$ cat config.mk
export PLATFORM = asap7
export DESIGN_NAME = run_sequencer
export DESIGN_NICKNAME = d
export VERILOG_FILES = /design/src/rtl/run_sequencer.sv
export SDC_FILE = /design/constraint.sdc
export NUM_CORES = 1
export LEC_CHECK = 0
export BUFFER_PORTS_ARGS = -buffer_cell BUFx2_ASAP7_75t_R
export CORE_ASPECT_RATIO = 0.5
export CORE_MARGIN = 2.5
export CORE_UTILIZATION = 40
export CORNER = TC
export CTS_CLUSTER_DIAMETER = 25
export DETAILED_ROUTE_END_ITERATION = 16
export PLACE_DENSITY = 0.67
export SYNTH_ARGS = -nofsm -noshare
export SYNTH_HDL_FRONTEND = slang
export SYNTH_SLANG_ARGS = --single-unit
$ cat constraint.sdc
# times in ps, capacitances in fF
create_clock -name clk -period 360 [get_ports clk]
set_input_delay 54 -clock clk [delete_from_list [all_inputs] [get_ports clk]]
set_output_delay 54 -clock clk [all_outputs]
set_load 1 [all_outputs]
$ cat src/rtl/run_sequencer.sv
// run_sequencer
//   Sequences a small CPU through program load and execution.
//   After go, the host streams exactly 32 bytes into the shared 32x8 memory
//   at addresses 0..31. The CPU then runs with direct pass-through access to
//   that memory until it halts (DONE) or the watchdog expires (FAULT).
//   abort returns to IDLE from any state.
//
// Ports
//   clk, rst_n        clock; synchronous active-low reset
//   go, abort         start a load / return to IDLE
//   load_valid,
//   load_data[7:0]    host byte stream
//   load_ready        a host byte is accepted this cycle
//   cpu_addr[4:0],
//   cpu_we,
//   cpu_wdata[7:0]    CPU memory port, forwarded to the memory while running
//   cpu_halt          CPU has halted
//   cpu_start         CPU run enable
//   mem_addr[4:0],
//   mem_we,
//   mem_wdata[7:0]    shared memory port
//   busy, done,
//   timeout           status: LOAD/RUN, DONE, FAULT
//   cycles[15:0]      RUN cycle count of the current or last run
//   state_dbg[2:0]    current FSM state, for observation only
//
// Handshake: a host byte transfers on a cycle where load_valid and load_ready
// are both high. load_ready depends only on state and abort, never on
// load_valid, so the host may hold a byte indefinitely.
module run_sequencer #(
  parameter int WDOG_CYCLES = 1000
) (
  input  logic        clk,
  input  logic        rst_n,
  input  logic        go,
  input  logic        abort,
  input  logic        load_valid,
  input  logic [7:0]  load_data,
  output logic        load_ready,
  input  logic [4:0]  cpu_addr,
  input  logic        cpu_we,
  input  logic [7:0]  cpu_wdata,
  input  logic        cpu_halt,
  output logic        cpu_start,
  output logic [4:0]  mem_addr,
  output logic        mem_we,
  output logic [7:0]  mem_wdata,
  output logic        busy,
  output logic        done,
  output logic        timeout,
  output logic [15:0] cycles,
  output logic [2:0]  state_dbg
);

  typedef enum logic [2:0] {
    ST_IDLE  = 3'd0,
    ST_LOAD  = 3'd1,
    ST_RUN   = 3'd2,
    ST_DONE  = 3'd3,
    ST_FAULT = 3'd4
  } state_t;

  localparam logic [15:0] WDOG_LIMIT = 16'(WDOG_CYCLES);

  state_t      state, state_nxt;
  logic [4:0]  ptr, ptr_nxt;
  logic [15:0] cyc, cyc_nxt;
  logic [15:0] cyc_inc;

  assign cyc_inc = cyc + 16'd1;

  always_ff @(posedge clk) begin
    if (!rst_n) begin
      state <= ST_IDLE;
      ptr   <= 5'd0;
      cyc   <= 16'd0;
    end else begin
      state <= state_nxt;
      ptr   <= ptr_nxt;
      cyc   <= cyc_nxt;
    end
  end

  always_comb begin
    state_nxt  = state;
    ptr_nxt    = ptr;
    cyc_nxt    = cyc;
    load_ready = 1'b0;
    cpu_start  = 1'b0;
    mem_addr   = 5'd0;
    mem_we     = 1'b0;
    mem_wdata  = 8'd0;

    case (state)
      ST_IDLE, ST_DONE, ST_FAULT: begin
        if (go) begin
          state_nxt = ST_LOAD;
          ptr_nxt   = 5'd0;
          cyc_nxt   = 16'd0;
        end
      end
      ST_LOAD: begin
        load_ready = 1'b1;
        mem_addr   = ptr;
        mem_wdata  = load_data;
        mem_we     = load_valid;
        if (load_valid) begin
          // ptr wraps to 0 naturally after the byte at address 31.
          ptr_nxt = ptr + 5'd1;
          if (ptr == 5'd31) begin
            state_nxt = ST_RUN;
          end
        end
      end
      ST_RUN: begin
        cpu_start = 1'b1;
        mem_addr  = cpu_addr;
        mem_we    = cpu_we;
        mem_wdata = cpu_wdata;
        // A halt takes priority over the watchdog and freezes the count.
        if (cpu_halt) begin
          state_nxt = ST_DONE;
        end else begin
          cyc_nxt = cyc_inc;
          if (cyc_inc == WDOG_LIMIT) begin
            state_nxt = ST_FAULT;
          end
        end
      end
      default: begin
        state_nxt = ST_IDLE;
      end
    endcase

    // abort overrides every transition and blocks writes and host transfers.
    if (abort) begin
      state_nxt  = ST_IDLE;
      ptr_nxt    = 5'd0;
      cyc_nxt    = 16'd0;
      mem_we     = 1'b0;
      load_ready = 1'b0;
    end
  end

  assign busy      = (state == ST_LOAD) || (state == ST_RUN);
  assign done      = (state == ST_DONE);
  assign timeout   = (state == ST_FAULT);
  assign cycles    = cyc;
  assign state_dbg = state;

endmodule

$ cat asap7_excerpts/config.mk
# Excerpt of asap7/config.mk
# The design's config.mk overrides what is set with ?=.
export DONT_USE_CELLS          = *x1p*_ASAP7* *xp*_ASAP7*
export DONT_USE_CELLS          += SDF* ICG*
export IO_PLACER_H             ?= M4
export IO_PLACER_V             ?= M5
export PLACE_DENSITY ?= 0.60
export MIN_ROUTING_LAYER       ?= M2
export MIN_CLK_ROUTING_LAYER   ?= M4
export MAX_ROUTING_LAYER       ?= M7
$ cat asap7_excerpts/tech.lef
# Excerpt of asap7/lef/asap7_tech_1x_201209.lef
LAYER M2
  TYPE ROUTING ;
  DIRECTION HORIZONTAL ;
  WIDTH 0.018 ;
  PITCH 0.045 0.036 ;
END M2
LAYER M3
  TYPE ROUTING ;
  DIRECTION VERTICAL ;
  PITCH 0.036 ;
  WIDTH 0.018 ;
END M3
LAYER M4
  TYPE ROUTING ;
  DIRECTION HORIZONTAL ;
  PITCH 0.048 ;
  WIDTH 0.024 ;
END M4
LAYER M5
  TYPE ROUTING ;
  DIRECTION VERTICAL ;
  PITCH 0.048 ;
  WIDTH 0.024 ;
END M5
LAYER M6
  TYPE ROUTING ;
  DIRECTION HORIZONTAL ;
  PITCH 0.064 ;
  WIDTH 0.032 ;
END M6
LAYER M7
  TYPE ROUTING ;
  DIRECTION VERTICAL ;
  PITCH 0.064 ;
  WIDTH 0.032 ;
  TYPE ROUTING ;
  DIRECTION VERTICAL ;
END M7
# Excerpt of asap7/lef/asap7sc7p5t_28_R_1x_220121a.lef
SITE asap7sc7p5t
  CLASS CORE ;
  SIZE 0.054 BY 0.270 ;
END asap7sc7p5t
$ cat asap7_excerpts/setRC.tcl
# Excerpt of asap7/setRC.tcl
# kohm/um and fF/um, for estimates until the routed wires are extracted.
set_layer_rc -layer M2 -resistance 4.62311E-02 -capacitance 1.84542E-01
set_layer_rc -layer M3 -resistance 3.63251E-02 -capacitance 1.53955E-01
set_layer_rc -layer M4 -resistance 2.03083E-02 -capacitance 1.89434E-01
set_layer_rc -layer M5 -resistance 1.93005E-02 -capacitance 1.71593E-01
set_layer_rc -layer M6 -resistance 1.18619E-02 -capacitance 1.76146E-01
set_layer_rc -layer M7 -resistance 1.25311E-02 -capacitance 1.47030E-01
set_wire_rc -signal -resistance 3.23151E-02 -capacitance 1.73323E-01
set_wire_rc -clock -resistance 5.13971E-02 -capacitance 1.44549E-01
$ cat asap7_excerpts/cells.lib
/* An excerpt, not the whole library; the values are those that the flow read. It holds, for a
   selection of cell families, the type with the most total area after synthesis of the first run.
   It also covers part of the worst setup path after synthesis of the first run. Delay tables are
   given for some arcs of that path, cut to the rows and columns near its slews and loads. Of an
   arc's conditions, only those that set its delay on the path are kept. Units and nominal
   conditions, the same in each file, are given once. Other cells, attributes and tables are
   omitted. */
/* asap7/lib/NLDM/asap7sc7p5t_AO_RVT_TT_nldm_211120.lib.gz */
library (asap7sc7p5t_AO_RVT_TT_nldm_211120) {
  delay_model : table_lookup;
  capacitive_load_unit (1,ff);
  leakage_power_unit : "1pW";
  time_unit : "1ps";
  voltage_unit : "1V";
  nom_temperature : 25;
  nom_voltage : 0.7;
  operating_conditions (PVT_0P7V_25C) {
    process : 1;
    temperature : 25;
    voltage : 0.7;
  }
  cell (AO32x1_ASAP7_75t_R) {
    area : 0.11664;
    leakage_power () {
      value : 118.948;
    }
    pin (Y) {
      direction : output;
      function : "(A1 * A2 * A3) + (B1 * B2)";
      max_capacitance : 46.08;
    }
    pin (A1) {
      direction : input;
      capacitance : 0.502399;
      rise_capacitance : 0.498511;
      fall_capacitance : 0.502399;
    }
    pin (A2) {
      direction : input;
      capacitance : 0.416872;
      rise_capacitance : 0.416872;
      fall_capacitance : 0.413182;
    }
    pin (A3) {
      direction : input;
      capacitance : 0.465327;
      rise_capacitance : 0.465327;
      fall_capacitance : 0.461051;
    }
    pin (B1) {
      direction : input;
      capacitance : 0.443051;
      rise_capacitance : 0.443051;
      fall_capacitance : 0.443037;
    }
    pin (B2) {
      direction : input;
      capacitance : 0.401133;
      rise_capacitance : 0.401133;
      fall_capacitance : 0.395474;
    }
  }
}
/* asap7/lib/NLDM/asap7sc7p5t_INVBUF_RVT_TT_nldm_220122.lib.gz */
library (asap7sc7p5t_INVBUF_RVT_TT_nldm_211120) {
  lu_table_template (delay_template_7x7_x1) {
    variable_1 : input_net_transition;
    variable_2 : total_output_net_capacitance;
  }
  cell (BUFx2_ASAP7_75t_R) {
    area : 0.0729;
    pin (Y) {
      direction : output;
      function : "A";
      max_capacitance : 92.16;
      timing () {
        related_pin : "A";
        timing_sense : positive_unate;
        timing_type : combinational;
        cell_fall (delay_template_7x7_x1) {
          index_1 ("10, 20, 40");
          index_2 ("1.44, 2.88, 5.76");
          values ( \
            "20.1543, 23.2247, 28.4881", \
            "23.8343, 26.8191, 32.0155", \
            "30.2713, 33.4216, 38.7057" \
          );
        }
      }
    }
    pin (A) {
      direction : input;
      capacitance : 0.534279;
      rise_capacitance : 0.534279;
      fall_capacitance : 0.53423;
    }
  }
}
/* asap7/lib/NLDM/asap7sc7p5t_OA_RVT_TT_nldm_211120.lib.gz */
library (asap7sc7p5t_OA_RVT_TT_nldm_211120) {
  lu_table_template (delay_template_7x7_x1) {
    variable_1 : input_net_transition;
    variable_2 : total_output_net_capacitance;
  }
  cell (OA21x2_ASAP7_75t_R) {
    area : 0.10206;
    leakage_power () {
      value : 177.822;
    }
    pin (Y) {
      direction : output;
      function : "(A1 * B) + (A2 * B)";
      max_capacitance : 92.16;
      timing () {
        related_pin : "A2";
        timing_sense : positive_unate;
        timing_type : combinational;
        cell_rise (delay_template_7x7_x1) {
          index_1 ("10, 20, 40");
          index_2 ("1.44, 2.88");
          values ( \
            "21.9589, 25.6327", \
            "25.0815, 28.7889", \
            "30.4579, 34.2161" \
          );
        }
      }
    }
    pin (A1) {
      direction : input;
      capacitance : 0.554684;
      rise_capacitance : 0.547145;
      fall_capacitance : 0.554684;
    }
    pin (A2) {
      direction : input;
      capacitance : 0.584891;
      rise_capacitance : 0.583924;
      fall_capacitance : 0.584891;
    }
    pin (B) {
      direction : input;
      capacitance : 0.572654;
      rise_capacitance : 0.572654;
      fall_capacitance : 0.565111;
    }
  }
}
/* asap7/lib/NLDM/asap7sc7p5t_SEQ_RVT_TT_nldm_220123.lib */
library (asap7sc7p5t_SEQ_RVT_TT_nldm_220123) {
  lu_table_template (delay_template_7x7) {
    variable_1 : input_net_transition;
    variable_2 : total_output_net_capacitance;
  }
  cell (DFFHQNx1_ASAP7_75t_R) {
    area : 0.2916;
    leakage_power () {
      value : 229.737;
    }
    pin (QN) {
      direction : output;
      function : "IQN";
      max_capacitance : 46.08;
      timing () {
        related_pin : "CLK";
        timing_sense : non_unate;
        timing_type : rising_edge;
        cell_fall (delay_template_7x7) {
          index_1 ("5, 10, 20");
          index_2 ("0.72, 1.44");
          values ( \
            "45.3965, 50.6291", \
            "47.1353, 52.3665", \
            "50.4067, 55.6394" \
          );
        }
      }
    }
    pin (CLK) {
      direction : input;
      capacitance : 0.474736;
      rise_capacitance : 0.474467;
      fall_capacitance : 0.474736;
    }
    pin (D) {
      direction : input;
      capacitance : 0.558822;
      rise_capacitance : 0.558822;
      fall_capacitance : 0.555706;
    }
    ff (IQN,IQNN) {
      clocked_on : "CLK";
      next_state : "!D";
    }
  }
}
/* asap7/lib/NLDM/asap7sc7p5t_SIMPLE_RVT_TT_nldm_211120.lib.gz */
library (asap7sc7p5t_SIMPLE_RVT_TT_nldm_211120) {
  lu_table_template (delay_template_7x7_x1) {
    variable_1 : input_net_transition;
    variable_2 : total_output_net_capacitance;
  }
  cell (AND5x1_ASAP7_75t_R) {
    area : 0.11664;
    pin (Y) {
      direction : output;
      function : "(A * B * C * D * E)";
      max_capacitance : 368.64;
      timing () {
        related_pin : "D";
        timing_sense : positive_unate;
        timing_type : combinational;
        cell_rise (delay_template_7x7_x1) {
          index_1 ("5, 10");
          index_2 ("5.76, 11.52, 23.04");
          values ( \
            "60.1439, 83.6733, 129.345", \
            "61.2407, 84.7712, 130.431" \
          );
        }
      }
      timing () {
        related_pin : "E";
        timing_sense : positive_unate;
        timing_type : combinational;
        cell_rise (delay_template_7x7_x1) {
          index_1 ("10, 20, 40");
          index_2 ("5.76, 11.52");
          values ( \
            "61.6169, 85.1596", \
            "63.2084, 86.7433", \
            "65.7611, 89.3145" \
          );
        }
      }
    }
    pin (A) {
      direction : input;
      capacitance : 0.515454;
      rise_capacitance : 0.513543;
      fall_capacitance : 0.515454;
    }
    pin (B) {
      direction : input;
      capacitance : 0.467662;
      rise_capacitance : 0.467662;
      fall_capacitance : 0.45698;
    }
    pin (C) {
      direction : input;
      capacitance : 0.466734;
      rise_capacitance : 0.466734;
      fall_capacitance : 0.454886;
    }
    pin (D) {
      direction : input;
      capacitance : 0.468173;
      rise_capacitance : 0.468173;
      fall_capacitance : 0.455267;
    }
    pin (E) {
      direction : input;
      capacitance : 0.505024;
      rise_capacitance : 0.505024;
      fall_capacitance : 0.491115;
    }
  }
  cell (OR5x1_ASAP7_75t_R) {
    area : 0.11664;
    pin (Y) {
      direction : output;
      function : "(A) + (B) + (C) + (D) + (E)";
      max_capacitance : 46.08;
      timing () {
        related_pin : "C";
        timing_sense : positive_unate;
        timing_type : combinational;
        cell_fall (delay_template_7x7_x1) {
          index_1 ("20, 40");
          index_2 ("0.72, 1.44");
          values ( \
            "46.1618, 50.6988", \
            "50.0224, 54.5835" \
          );
        }
      }
    }
    pin (A) {
      direction : input;
      capacitance : 0.516661;
      rise_capacitance : 0.516661;
      fall_capacitance : 0.515297;
    }
    pin (B) {
      direction : input;
      capacitance : 0.469667;
      rise_capacitance : 0.458156;
      fall_capacitance : 0.469667;
    }
    pin (C) {
      direction : input;
      capacitance : 0.468006;
      rise_capacitance : 0.456165;
      fall_capacitance : 0.468006;
    }
    pin (D) {
      direction : input;
      capacitance : 0.468636;
      rise_capacitance : 0.457041;
      fall_capacitance : 0.468636;
    }
    pin (E) {
      direction : input;
      capacitance : 0.505944;
      rise_capacitance : 0.493509;
      fall_capacitance : 0.505944;
    }
  }
  cell (XNOR2x2_ASAP7_75t_R) {
    area : 0.16038;
    pin (Y) {
      direction : output;
      function : "(A * B) + (!A * !B)";
      max_capacitance : 92.16;
      timing () {
        related_pin : "B";
        timing_sense : negative_unate;
        timing_type : combinational;
        when : "!A";
        cell_rise (delay_template_7x7_x1) {
          index_1 ("20, 40");
          index_2 ("1.44, 2.88");
          values ( \
            "32.7222, 36.0274", \
            "37.669, 40.9712" \
          );
        }
      }
    }
    pin (A) {
      direction : input;
      capacitance : 0.972655;
      rise_capacitance : 0.968393;
      fall_capacitance : 0.972655;
    }
    pin (B) {
      direction : input;
      capacitance : 0.940348;
      rise_capacitance : 0.940348;
      fall_capacitance : 0.83577;
    }
  }
}
# Use of the excerpt's cells after synthesis of the first run
# synth_cell_usage
cell_type	count	total_area_um2
DFFHQNx1	24	6.998
OA21x2	26	2.654
AO32x1	17	1.983
BUFx2	12	0.875
AND5x1	3	0.350
OR5x1	3	0.350
XNOR2x2	2	0.321
types not in the excerpt (17)	123	10.512
total	210	24.042

# Cell delays on the worst setup path before layout of the first run
# Ideal clock, no wire load.
# synth_path_start
path_type	register to register
launch_clock_arrival_ps	0.0
# synth_arcs
cell_type	arc	edge_in_out	in_slew_ps	fanout	load_fF	cell_delay_ps
DFFHQNx1	CLK -> QN	rise -> fall	0.0	1	0.53	42.3
BUFx2	A -> Y	fall -> fall	17.1	7	5.19	30.0
OR5x1	C -> Y	fall -> fall	21.9	2	1.36	50.5
XNOR2x2	B -> Y	fall -> rise	21.1	1	0.47	30.8
AND5x1	D -> Y	rise -> rise	8.7	1	0.51	39.5
AND5x1	E -> Y	rise -> rise	15.1	2	1.82	46.3
AND4x1	D -> Y	rise -> rise	26.4	1	0.58	32.1
OA21x2	A2 -> Y	rise -> rise	14.0	1	0.56	20.9
# synth_path_end
arrival_time_ps	292.4
required_ps	341.9
slack_ps	49.5

==> results.json, run 1 <==
{
  "synth-simple-area-share_pct": 26.0,
  "cts_setup_buffers": 0,
  "regToRegStartpoint": "cycles[3]$_SDFFE_PP0P_",
  "grt_pass1_wl_mm": 1.01,
  "ant_nets": 0,
  "hp-class": "in -> reg",
  "yosys_warnings": 1,
  "r2r_setup_slack_ps": 41,
  "synth_seq_cells": 24,
  "whs_ps": 44.3,
  "antenna-diode-count": 0,
  "p_comb_share_pct": 23.0,
  "drv_cap": 0,
  "m3_length_um": 255,
  "wl_m4_um": 162,
  "wl_m2_um": 220,
  "path_depth": 6,
  "core_um2": 56.0,
  "routed_wl_um": 664,
  "grt_use_total_pct": 4.54,
  "rsz0062_at_grt": "no",
  "synth_xor_xnor_area_share_pct": 2.06,
  "fp.dieArea_um2": 167,
  "fmax_ghz": 2.93,
  "timing.setup.tns_ps": 0,
  "clkPwrFrac_pct": 27.8,
  "path_buf_inv": 3,
  "drt_first_iter_violations": 72,
  "syn_to_final_growth_pct": 24.2,
  "p_leak_uw": 0.0302,
  "cts_resized": 0,
  "yosysUniqueCellTypes": 24,
  "worstSetupEndpoint": "mem_we",
  "die_h_um": 10.5,
  "worstPathRequired_ps": 306,
  "synth_comb_area_leader": "compound AO/OA/AOI/OAI gates",
  "power.density_mw_per_mm2": 5450,
  "wl_per_cell_um": 2.15,
  "power.internal_uw": 117,
  "path_cells": "INVx1 > AND3x2 > BUFx6f > AO32x1 > AND2x2 > BUFx2",
  "critPathTopFamily": "buffers and inverters",
  "via_per_inst": 7.24,
  "synth_fa_ha_area_share_pct": 0,
  "cts_max_path_buffers": 2,
  "syn-num-nets": 238,
  "dr_total_vias": 2237,
  "grt_use_m4_pct": 5.70,
  "pwr-share-seq_pct": 49.2,
  "end_kind": "primary output",
  "status": "finished, final reports clean",
  "final-hold-violation-count": 0,
  "slowest_stage": "DFFHQNx1",
  "clock_latency_ps": 54,
  "syn_inst": 210,
  "final_nets": 300,
  "cts_buffers": 3,
  "period_needed_ps": 341,
  "htreeDepth": 1,
  "grt_max_degree": 26,
  "synth-compound-area-share_pct": 33.8,
  "drtPass1Iterations": 4,
  "p_sw_share_pct": 28.1,
  "r2r_end": "cycles[15]$_SDFFE_PP0P_",
  "ios": 66,
  "slew_headroom_pct": 66.6,
  "slowest_delay_ps": 57,
  "final_core_util_pct": 53.4,
  "path_clk_slew_ps": 27,
  "nFillCells": 294,
  "ys_seq_area_share_pct": 29.1,
  "cts_sinks": 24,
  "pre_cts_slack_ps": 41.3,
  "crit_path_max_fanout": 17,
  "worstMarginPinSlew_ps": 107,
  "drc": 0,
  "report.final.slew_viol_count": 0,
  "crit_start": "state_dbg[1]$_SDFFE_PP0P_",
  "port_buffers": 65,
  "root_buffer": "BUFx4",
  "worstSetupPathType": "reg -> out",
  "syn_avg_cell_area_um2": 0.114,
  "first_global_vias": 2024,
  "drive_above_1_share_pct": 46.1,
  "syn_area_um2": 24.0,
  "core.rowCount": 19,
  "r2r_cells": 6,
  "grt.m3_usage_pct": 7.13,
  "die_w_um": 16.0,
  "gp_congestion": 0.527,
  "cts_tree": "done",
  "setup_slack_ps": 18.6,
  "worstSetupStartpointType": "flop",
  "m2_usage_pct": 8.56,
  "vdd_drop_max_v": 0.00422,
  "setup_viol": 0,
  "switchingPower_uw": 45.6,
  "finClkSkew_ps": 3.01,
  "critPathArrivalTime_ps": 287,
  "grt.busiest_layer": "M2",
  "hpwl_um": 530,
  "cts_hold_buf": 0,
  "start_util_pct": 43.0,
  "post-route-period-util_pct": 94.8,
  "gr-total-overflow": 0
}
registers in the layout, summed over array words and instances (netlist names):
register	count
ptr	5
state_dbg	3
cycles	16
per-layer routing:
| metal | part of all wire [%] | vias up |
|---|---|---|
| M6 | 0 | 0 |
| M3 | 38 | 182 |
| M7 | 0 | - |
| M2 | 33 | 1147 |
| M4 | 24 | 24 |
| M5 | 3.9 | 0 |
| M1 | - | 884 |
through the flow:
step | area [µm²] | power (µW) | cells
after floorplan | 24.0 | 109 | 210
after global placement | 29.4 | 120 | 305
after detailed placement | 29.4 | 121 | 305
after CTS | 29.8 | 163 | 309
after global routing | 29.9 | 167 | 309
final | 29.9 | 163 | 309
Yosys cell counts:
master	count	area (µm²)
OR5x1	3	0.350
AND2x4	1	0.146
OA211x2	6	0.700
XNOR2x2	2	0.321
AOI21x1	4	0.467
OAI21x1	8	0.933
AND5x1	3	0.350
OA21x2	26	2.65
AND4x1	6	0.612
BUFx2	12	0.875
AO221x1	2	0.292
XNOR2x1	1	0.175
AND3x1	12	1.05
AO22x1	3	0.394
INVx1	30	1.31
OR2x2	3	0.262
NAND2x1	8	0.700
OR3x1	6	0.525
AO32x1	17	1.98
AO21x1	8	0.700
AND2x2	13	1.14
OR4x1	4	0.408
NOR2x1	8	0.700
DFFHQNx1	24	7.00
worst min-delay path by stage:
| stage | from | to | slack [ps] | cells past startpoint |
|---|---|---|---|---|
| 2_1_floorplan | ptr[4]$_SDFFE_PP0P_ | ptr[4]$_SDFFE_PP0P_ | 76 | 2 |
| 3_3_place_gp | ptr[4]$_SDFFE_PP0P_ | ptr[4]$_SDFFE_PP0P_ | 79 | 2 |
| 3_5_place_dp | ptr[4]$_SDFFE_PP0P_ | ptr[4]$_SDFFE_PP0P_ | 80 | 2 |
| 4_1_cts | load_valid | ptr[0]$_SDFFE_PP0P_ | 44 | 3 |
| 5_1_grt | load_valid | ptr[0]$_SDFFE_PP0P_ | 44 | 3 |
| 6_report | load_valid | ptr[0]$_SDFFE_PP0P_ | 44 | 3 |
cells by family (layout without fill, tap and decap cells):
| kind of cell | Yosys count | in the layout |
|---|---|---|
| buf+inv | 42 | 103 |
| compound gates | 74 | 74 |
| flops | 24 | 24 |
| xor+xnor | 3 | 3 |
| simple gates | 67 | 67 |
power by group through the flow:
stage	clock network (µW)	registers [µW]	logic, µW
2_1_floorplan	0	83.4	25.9
3_3_place_gp	0	83.4	37.0
3_5_place_dp	0	83.4	37.3
4_1_cts	45.8	79.9	37.5
5_1_grt	47.3	80.0	39.5
6_report	45.2	79.9	37.4
worst reg2reg max path, stage by stage, from the launching register on:
cell and delay (ps):
DFFHQNx1 70, OR5x1 69, OR4x1 57, OR4x1 52
XNOR2x1 25, AO22x1 28, AND2x4 20
final cells by class:
| cell class | count | area, µm² | area share [%] |
|---|---|---|---|
| Clock buffer | 4 | 0.423 | 1.42 |
| Sequential cell | 24 | 7.00 | 23.4 |
| Inverter | 30 | 1.31 | 4.39 |
| Timing Repair Buffer | 69 | 5.15 | 17.2 |
| Multi-Input combinational cell | 144 | 14.9 | 49.8 |
| Tap cell | 38 | 1.11 | 3.71 |
cell usage in the layout (no fill, tap or decap):
cell type	count
OR2x2	3
AO22x1	3
XNOR2x2	2
AND2x4	1
BUFx3	3
OA21x2	26
OAI21x1	8
AND5x1	3
AND3x1	11
DFFHQNx1	24
AND2x2	13
OA211x2	6
AND3x2	1
NOR2x1	8
NAND2x1	8
OR5x1	3
XNOR2x1	1
OR3x1	6
BUFx6f	1
BUFx4	3
BUFx2	65
AOI21x1	4
BUFx4f	1
AO221x1	2
AO32x1	17
OR4x1	4
AO21x1	8
INVx1	30
AND4x1	6
(Power assumes the default switching activity.)
==> inputs of run 2 (changes only) <==
CTS_BUF_LIST = BUFx16f_ASAP7_75t_R   (was default)
==> run 2 against run 1 <==
Effect of this change: final area is 2.0% higher; register-to-register slack better by 2 ps; worst setup slack better by 6.9 ps; global-route usage is 0.056 points higher; sequential cell count stayed put; clock power is 97% higher; die area stayed put; largest cell class unchanged; highest routed layer unchanged.
==> results.json, run 2 (synthesis gave the netlist of run 1 again) <==
{
  "root_buffer": "BUFx16f",
  "largest_reg_flops": 16,
  "path_depth": 6,
  "post-route-period-util_pct": 92.9,
  "path_clk_slew_ps": 12,
  "r2r_end": "cycles[15]$_SDFFE_PP0P_",
  "rsz0062_at_grt": "no",
  "crit_start": "state_dbg[1]$_SDFFE_PP0P_",
  "hp-class": "in -> reg",
  "via_per_inst": 7.25,
  "grt_use_total_pct": 4.60,
  "fmax_ghz": 2.99,
  "worstPathRequired_ps": 306,
  "period_needed_ps": 334,
  "cts_max_path_buffers": 2,
  "worstSetupStartpointType": "flop",
  "wl_m4_um": 157,
  "final_common_cell": "BUFx2",
  "whs_ps": 65.6,
  "cts_tree": "done",
  "final_core_util_pct": 54.4,
  "end_kind": "primary output",
  "gr-total-overflow": 0,
  "path_cells": "INVx1 > AND3x1 > BUFx6f > AO32x1 > AND2x2 > BUFx2",
  "m3_length_um": 258,
  "status": "finished, final reports clean",
  "die_h_um": 10.5,
  "slowest_stage": "AND3x1",
  "clock_latency_ps": 38,
  "fp.dieArea_um2": 167,
  "p_sw_share_pct": 24.6,
  "antenna-diode-count": 0,
  "critPathTopFamily": "buffers and inverters",
  "worstMarginPinSlew_ps": 107,
  "core.rowCount": 19,
  "ant_nets": 0,
  "cts_sinks": 24,
  "timing.setup.tns_ps": 0,
  "dr_total_vias": 2241,
  "core_um2": 56.0,
  "drtPass1Iterations": 4,
  "p_comb_share_pct": 18.0,
  "slew_headroom_pct": 66.7,
  "final-hold-violation-count": 0,
  "die_w_um": 16.0,
  "worstSetupPathType": "reg -> out",
  "power.density_mw_per_mm2": 6820,
  "crit_path_max_fanout": 17,
  "pre_cts_slack_ps": 41.3,
  "r2r_setup_slack_ps": 43,
  "cts_setup_buffers": 0,
  "clkPwrFrac_pct": 42.8,
  "grt_max_degree": 26,
  "syn_to_final_growth_pct": 26.6,
  "drive_above_1_share_pct": 45.8,
  "cts_hold_buf": 0,
  "slowest_delay_ps": 60,
  "worstSetupEndpoint": "mem_we",
  "port_buffers": 65,
  "power.internal_uw": 157,
  "critPathArrivalTime_ps": 281,
  "final_cell_mix": "BUFx2, INVx1, OA21x2, DFFHQNx1, AO32x1",
  "wl_per_cell_um": 2.16,
  "report.final.slew_viol_count": 0,
  "regToRegStartpoint": "cycles[3]$_SDFFE_PP0P_",
  "ios": 66,
  "cts_buffers": 3,
  "routed_wl_um": 668,
  "setup_slack_ps": 25.5,
  "r2r_cells": 6,
  "pwr-share-seq_pct": 39.2,
  "drc": 0,
  "drt_first_iter_violations": 68,
  "setup_viol": 0,
  "p_total_uw": 208,
  "vdd_drop_max_v": 0.00756,
  "finClkSkew_ps": 2.37,
  "first_global_vias": 2028,
  "final_nets": 300,
  "drv_cap": 0,
  "switchingPower_uw": 51.0,
  "path_buf_inv": 3,
  "wl_m2_um": 225,
  "htreeDepth": 1,
  "cts_resized": 0,
  "gp_congestion": 0.527,
  "start_util_pct": 43.0,
  "hpwl_um": 530,
  "grt_pass1_wl_mm": 1.02,
  "p_leak_uw": 0.0312
}
## run 2: changes by cell type in the layout (fill, tap and decap cells not counted)
cell,before,now
AND3x1,11,12
AND3x2,1,0
BUFx16f,0,3
BUFx4,3,0
BUFx4f,1,0
INVx2,0,1
## run 2: worst min path at each step
stage,slack (ps),depth (start not counted),to,startpoint
3_5_place_dp,80,2,ptr[4]$_SDFFE_PP0P_,ptr[4]$_SDFFE_PP0P_
2_1_floorplan,76,2,ptr[4]$_SDFFE_PP0P_,ptr[4]$_SDFFE_PP0P_
5_1_grt,66,3,ptr[0]$_SDFFE_PP0P_,load_valid
3_3_place_gp,79,2,ptr[4]$_SDFFE_PP0P_,ptr[4]$_SDFFE_PP0P_
6_report,66,3,ptr[0]$_SDFFE_PP0P_,load_valid
4_1_cts,65,3,ptr[0]$_SDFFE_PP0P_,load_valid
## run 2: power groups by stage
stage	Combinational, µW	Clock [µW]	Sequential (µW)
3_3_place_gp	37.0	0	83.4
5_1_grt	39.4	91.5	81.3
4_1_cts	37.5	89.1	81.4
6_report	37.3	88.9	81.4
3_5_place_dp	37.3	0	83.4
2_1_floorplan	25.9	0	83.4
## run 2: worst reg2reg max path, stage delays in order (launching register included)
cell      delay, ps
DFFHQNx1         65
OR5x1            69
OR4x1            56
OR4x1            51
XNOR2x1          25
AO22x1           28
AND2x4           20
## run 2: area by class of cell
cell class	instances	area, µm²
fillers	289	25.5
multi-input cells	144	14.9
flip-flops and latches	24	7.00
repair buffers	69	5.15
inverters	30	1.31
well taps	38	1.11
clock buffers	3	0.962
clock inverters	1	0.0583
## run 2: stage by stage
| stage | cells | cell area, µm² |
|---|---|---|
| floorplan | 210 | 24.0 |
| global placement | 305 | 29.4 |
| detailed placement | 305 | 29.4 |
| CTS | 309 | 30.4 |
| global route | 309 | 30.4 |
| finish | 309 | 30.4 |
## run 2: layer usage
| metal | track usage (%) | up-vias | part of all wire (%) |
|---|---|---|---|
| M5 | 1.35 | 0 | 3.9 |
| M1 | - | 884 | - |
| M2 | 8.66 | 1167 | 34 |
| M3 | 7.24 | 166 | 39 |
| M6 | 0 | 0 | 0 |
| M4 | 5.70 | 24 | 24 |
| M7 | 0 | - | 0 |
==> inputs of run 3 (changes only) <==
PLACE_DENSITY = 0.64   (was 0.67)
==> run 3 against run 2 <==
Effect of this change: clock power up 1%; largest power group unchanged; combinational power about the same; sequential cell count unchanged; final cell count unchanged; critical path type unchanged.
==> results.json, run 3 (synthesis gave the netlist of run 1 again) <==
{
  "path_cells": "INVx1 > AND3x1 > BUFx6f > AO32x1 > AND2x2 > BUFx2",
  "power.internal_uw": 157,
  "p_sw_share_pct": 24.7,
  "final_common_cell": "BUFx2",
  "gp_congestion": 0.532,
  "start_util_pct": 43.0,
  "final_nets": 300,
  "r2r_cells": 6,
  "rsz0062_at_grt": "no",
  "clkPwrFrac_pct": 43.1,
  "largest_reg_flops": 16,
  "fp.dieArea_um2": 167,
  "critPathArrivalTime_ps": 281,
  "dr_total_vias": 2177,
  "slowest_delay_ps": 60,
  "drtPass1Iterations": 4,
  "end_kind": "primary output",
  "crit_path_max_fanout": 17,
  "via_per_inst": 7.05,
  "ant_nets": 0,
  "die_w_um": 16.0,
  "cts_max_path_buffers": 2,
  "r2r_setup_slack_ps": 42,
  "hpwl_um": 541,
  "pre_cts_slack_ps": 41.1,
  "worstSetupPathType": "reg -> out",
  "die_h_um": 10.5,
  "final_cell_mix": "BUFx2, INVx1, OA21x2, DFFHQNx1, AO32x1",
  "slew_headroom_pct": 66.1,
  "period_needed_ps": 335,
  "grt_max_degree": 26,
  "antenna-diode-count": 0,
  "drv_cap": 0,
  "place_inst": 305,
  "clock_latency_ps": 37,
  "switchingPower_uw": 51.6,
  "grt_use_total_pct": 4.75,
  "p_comb_share_pct": 17.9,
  "worstPathRequired_ps": 306,
  "setup_slack_ps": 25.5,
  "p_leak_uw": 0.0312,
  "post-route-period-util_pct": 92.9,
  "drt_first_iter_violations": 73,
  "cts_setup_buffers": 0,
  "root_buffer": "BUFx16f",
  "power.density_mw_per_mm2": 6850,
  "htreeDepth": 1,
  "fmax_ghz": 2.99,
  "whs_path_depth": 3,
  "cts_hold_buf": 0,
  "path_clk_slew_ps": 12,
  "finClkSkew_ps": 1.87,
  "syn_to_final_growth_pct": 26.7,
  "core_um2": 56.0,
  "pwr-share-seq_pct": 39.0,
  "slowest_stage": "AND3x1",
  "drive_above_1_share_pct": 45.8,
  "wl_per_cell_um": 2.20,
  "vdd_drop_max_v": 0.00387,
  "status": "finished, final reports clean",
  "cts_tree": "done",
  "report.final.slew_viol_count": 0,
  "core.rowCount": 19,
  "worstMarginPinSlew_ps": 109,
  "cts_resized": 0,
  "grt_pass1_wl_mm": 1.06,
  "instances_no_fill": 309,
  "timing.setup.tns_ps": 0,
  "cts_buffers": 3,
  "final-hold-violation-count": 0,
  "first_global_vias": 2014,
  "worstSetupStartpointType": "flop",
  "routed_wl_um": 680,
  "drc": 0,
  "setup_viol": 0,
  "port_buffers": 65,
  "cts_sinks": 24,
  "ios": 66,
  "gr-total-overflow": 0,
  "hp-class": "in -> reg"
}
[run 3: per-stage QoR]
step / hold WS (ps) / total power, µW / instance area (µm²) / utilization [%]
after floorplan: 75.9 / 109 / 24.0 / -
after global placement: 79.3 / 121 / 29.4 / 52.6
after detailed placement: 80.1 / 121 / 29.4 / 52.6
after CTS: 66.4 / 210 / 30.5 / 54.4
after global routing: 67.4 / 213 / 30.5 / 54.4
final: 66.4 / 209 / 30.5 / 54.4
[run 3: area by class of cell]
cell class | count | area (µm²)
fillers | 312 | 25.5
multi-input cells | 144 | 14.9
flip-flops and latches | 24 | 7.00
repair buffers | 69 | 5.15
inverters | 30 | 1.31
well taps | 38 | 1.11
clock buffers | 3 | 0.962
clock inverters | 1 | 0.0729
[run 3: layer usage]
layer  up-vias  GRT usage, %  wire length (µm)
M1         884             -                 -
M2        1125          8.88               243
M3         145          7.65               257
M4          23          5.88               154
M5           0          1.28                25
M6           0             0                 0
M7           -             0                 0
[run 3: path summary, 6_finish.rpt]
path / endpoint / startpoint
max: mem_we / state_dbg[1]$_SDFFE_PP0P_
min: ptr[2]$_SDFFE_PP0P_ / load_valid
max reg2reg: cycles[15]$_SDFFE_PP0P_ / cycles[4]$_SDFFE_PP0P_
min reg2reg: ptr[4]$_SDFFE_PP0P_ / ptr[4]$_SDFFE_PP0P_
[run 3: power by group through the flow]
| stage | combinational [µW] | sequential (µW) | clock (µW) |
|---|---|---|---|
| finish | 37.4 | 81.4 | 89.9 |
| global placement | 37.1 | 83.4 | 0 |
| global route | 39.4 | 81.2 | 92.8 |
| detailed placement | 37.4 | 83.4 | 0 |
| floorplan | 25.9 | 83.4 | 0 |
| CTS | 37.5 | 81.4 | 91.1 |
[run 3: worst max-delay path, delay by kind of cell, from the launching register on]
family | cells | cell delay, ps
simple gates | 2 | 80
flops | 1 | 52
compound gates | 1 | 28
buf+inv | 3 | 81
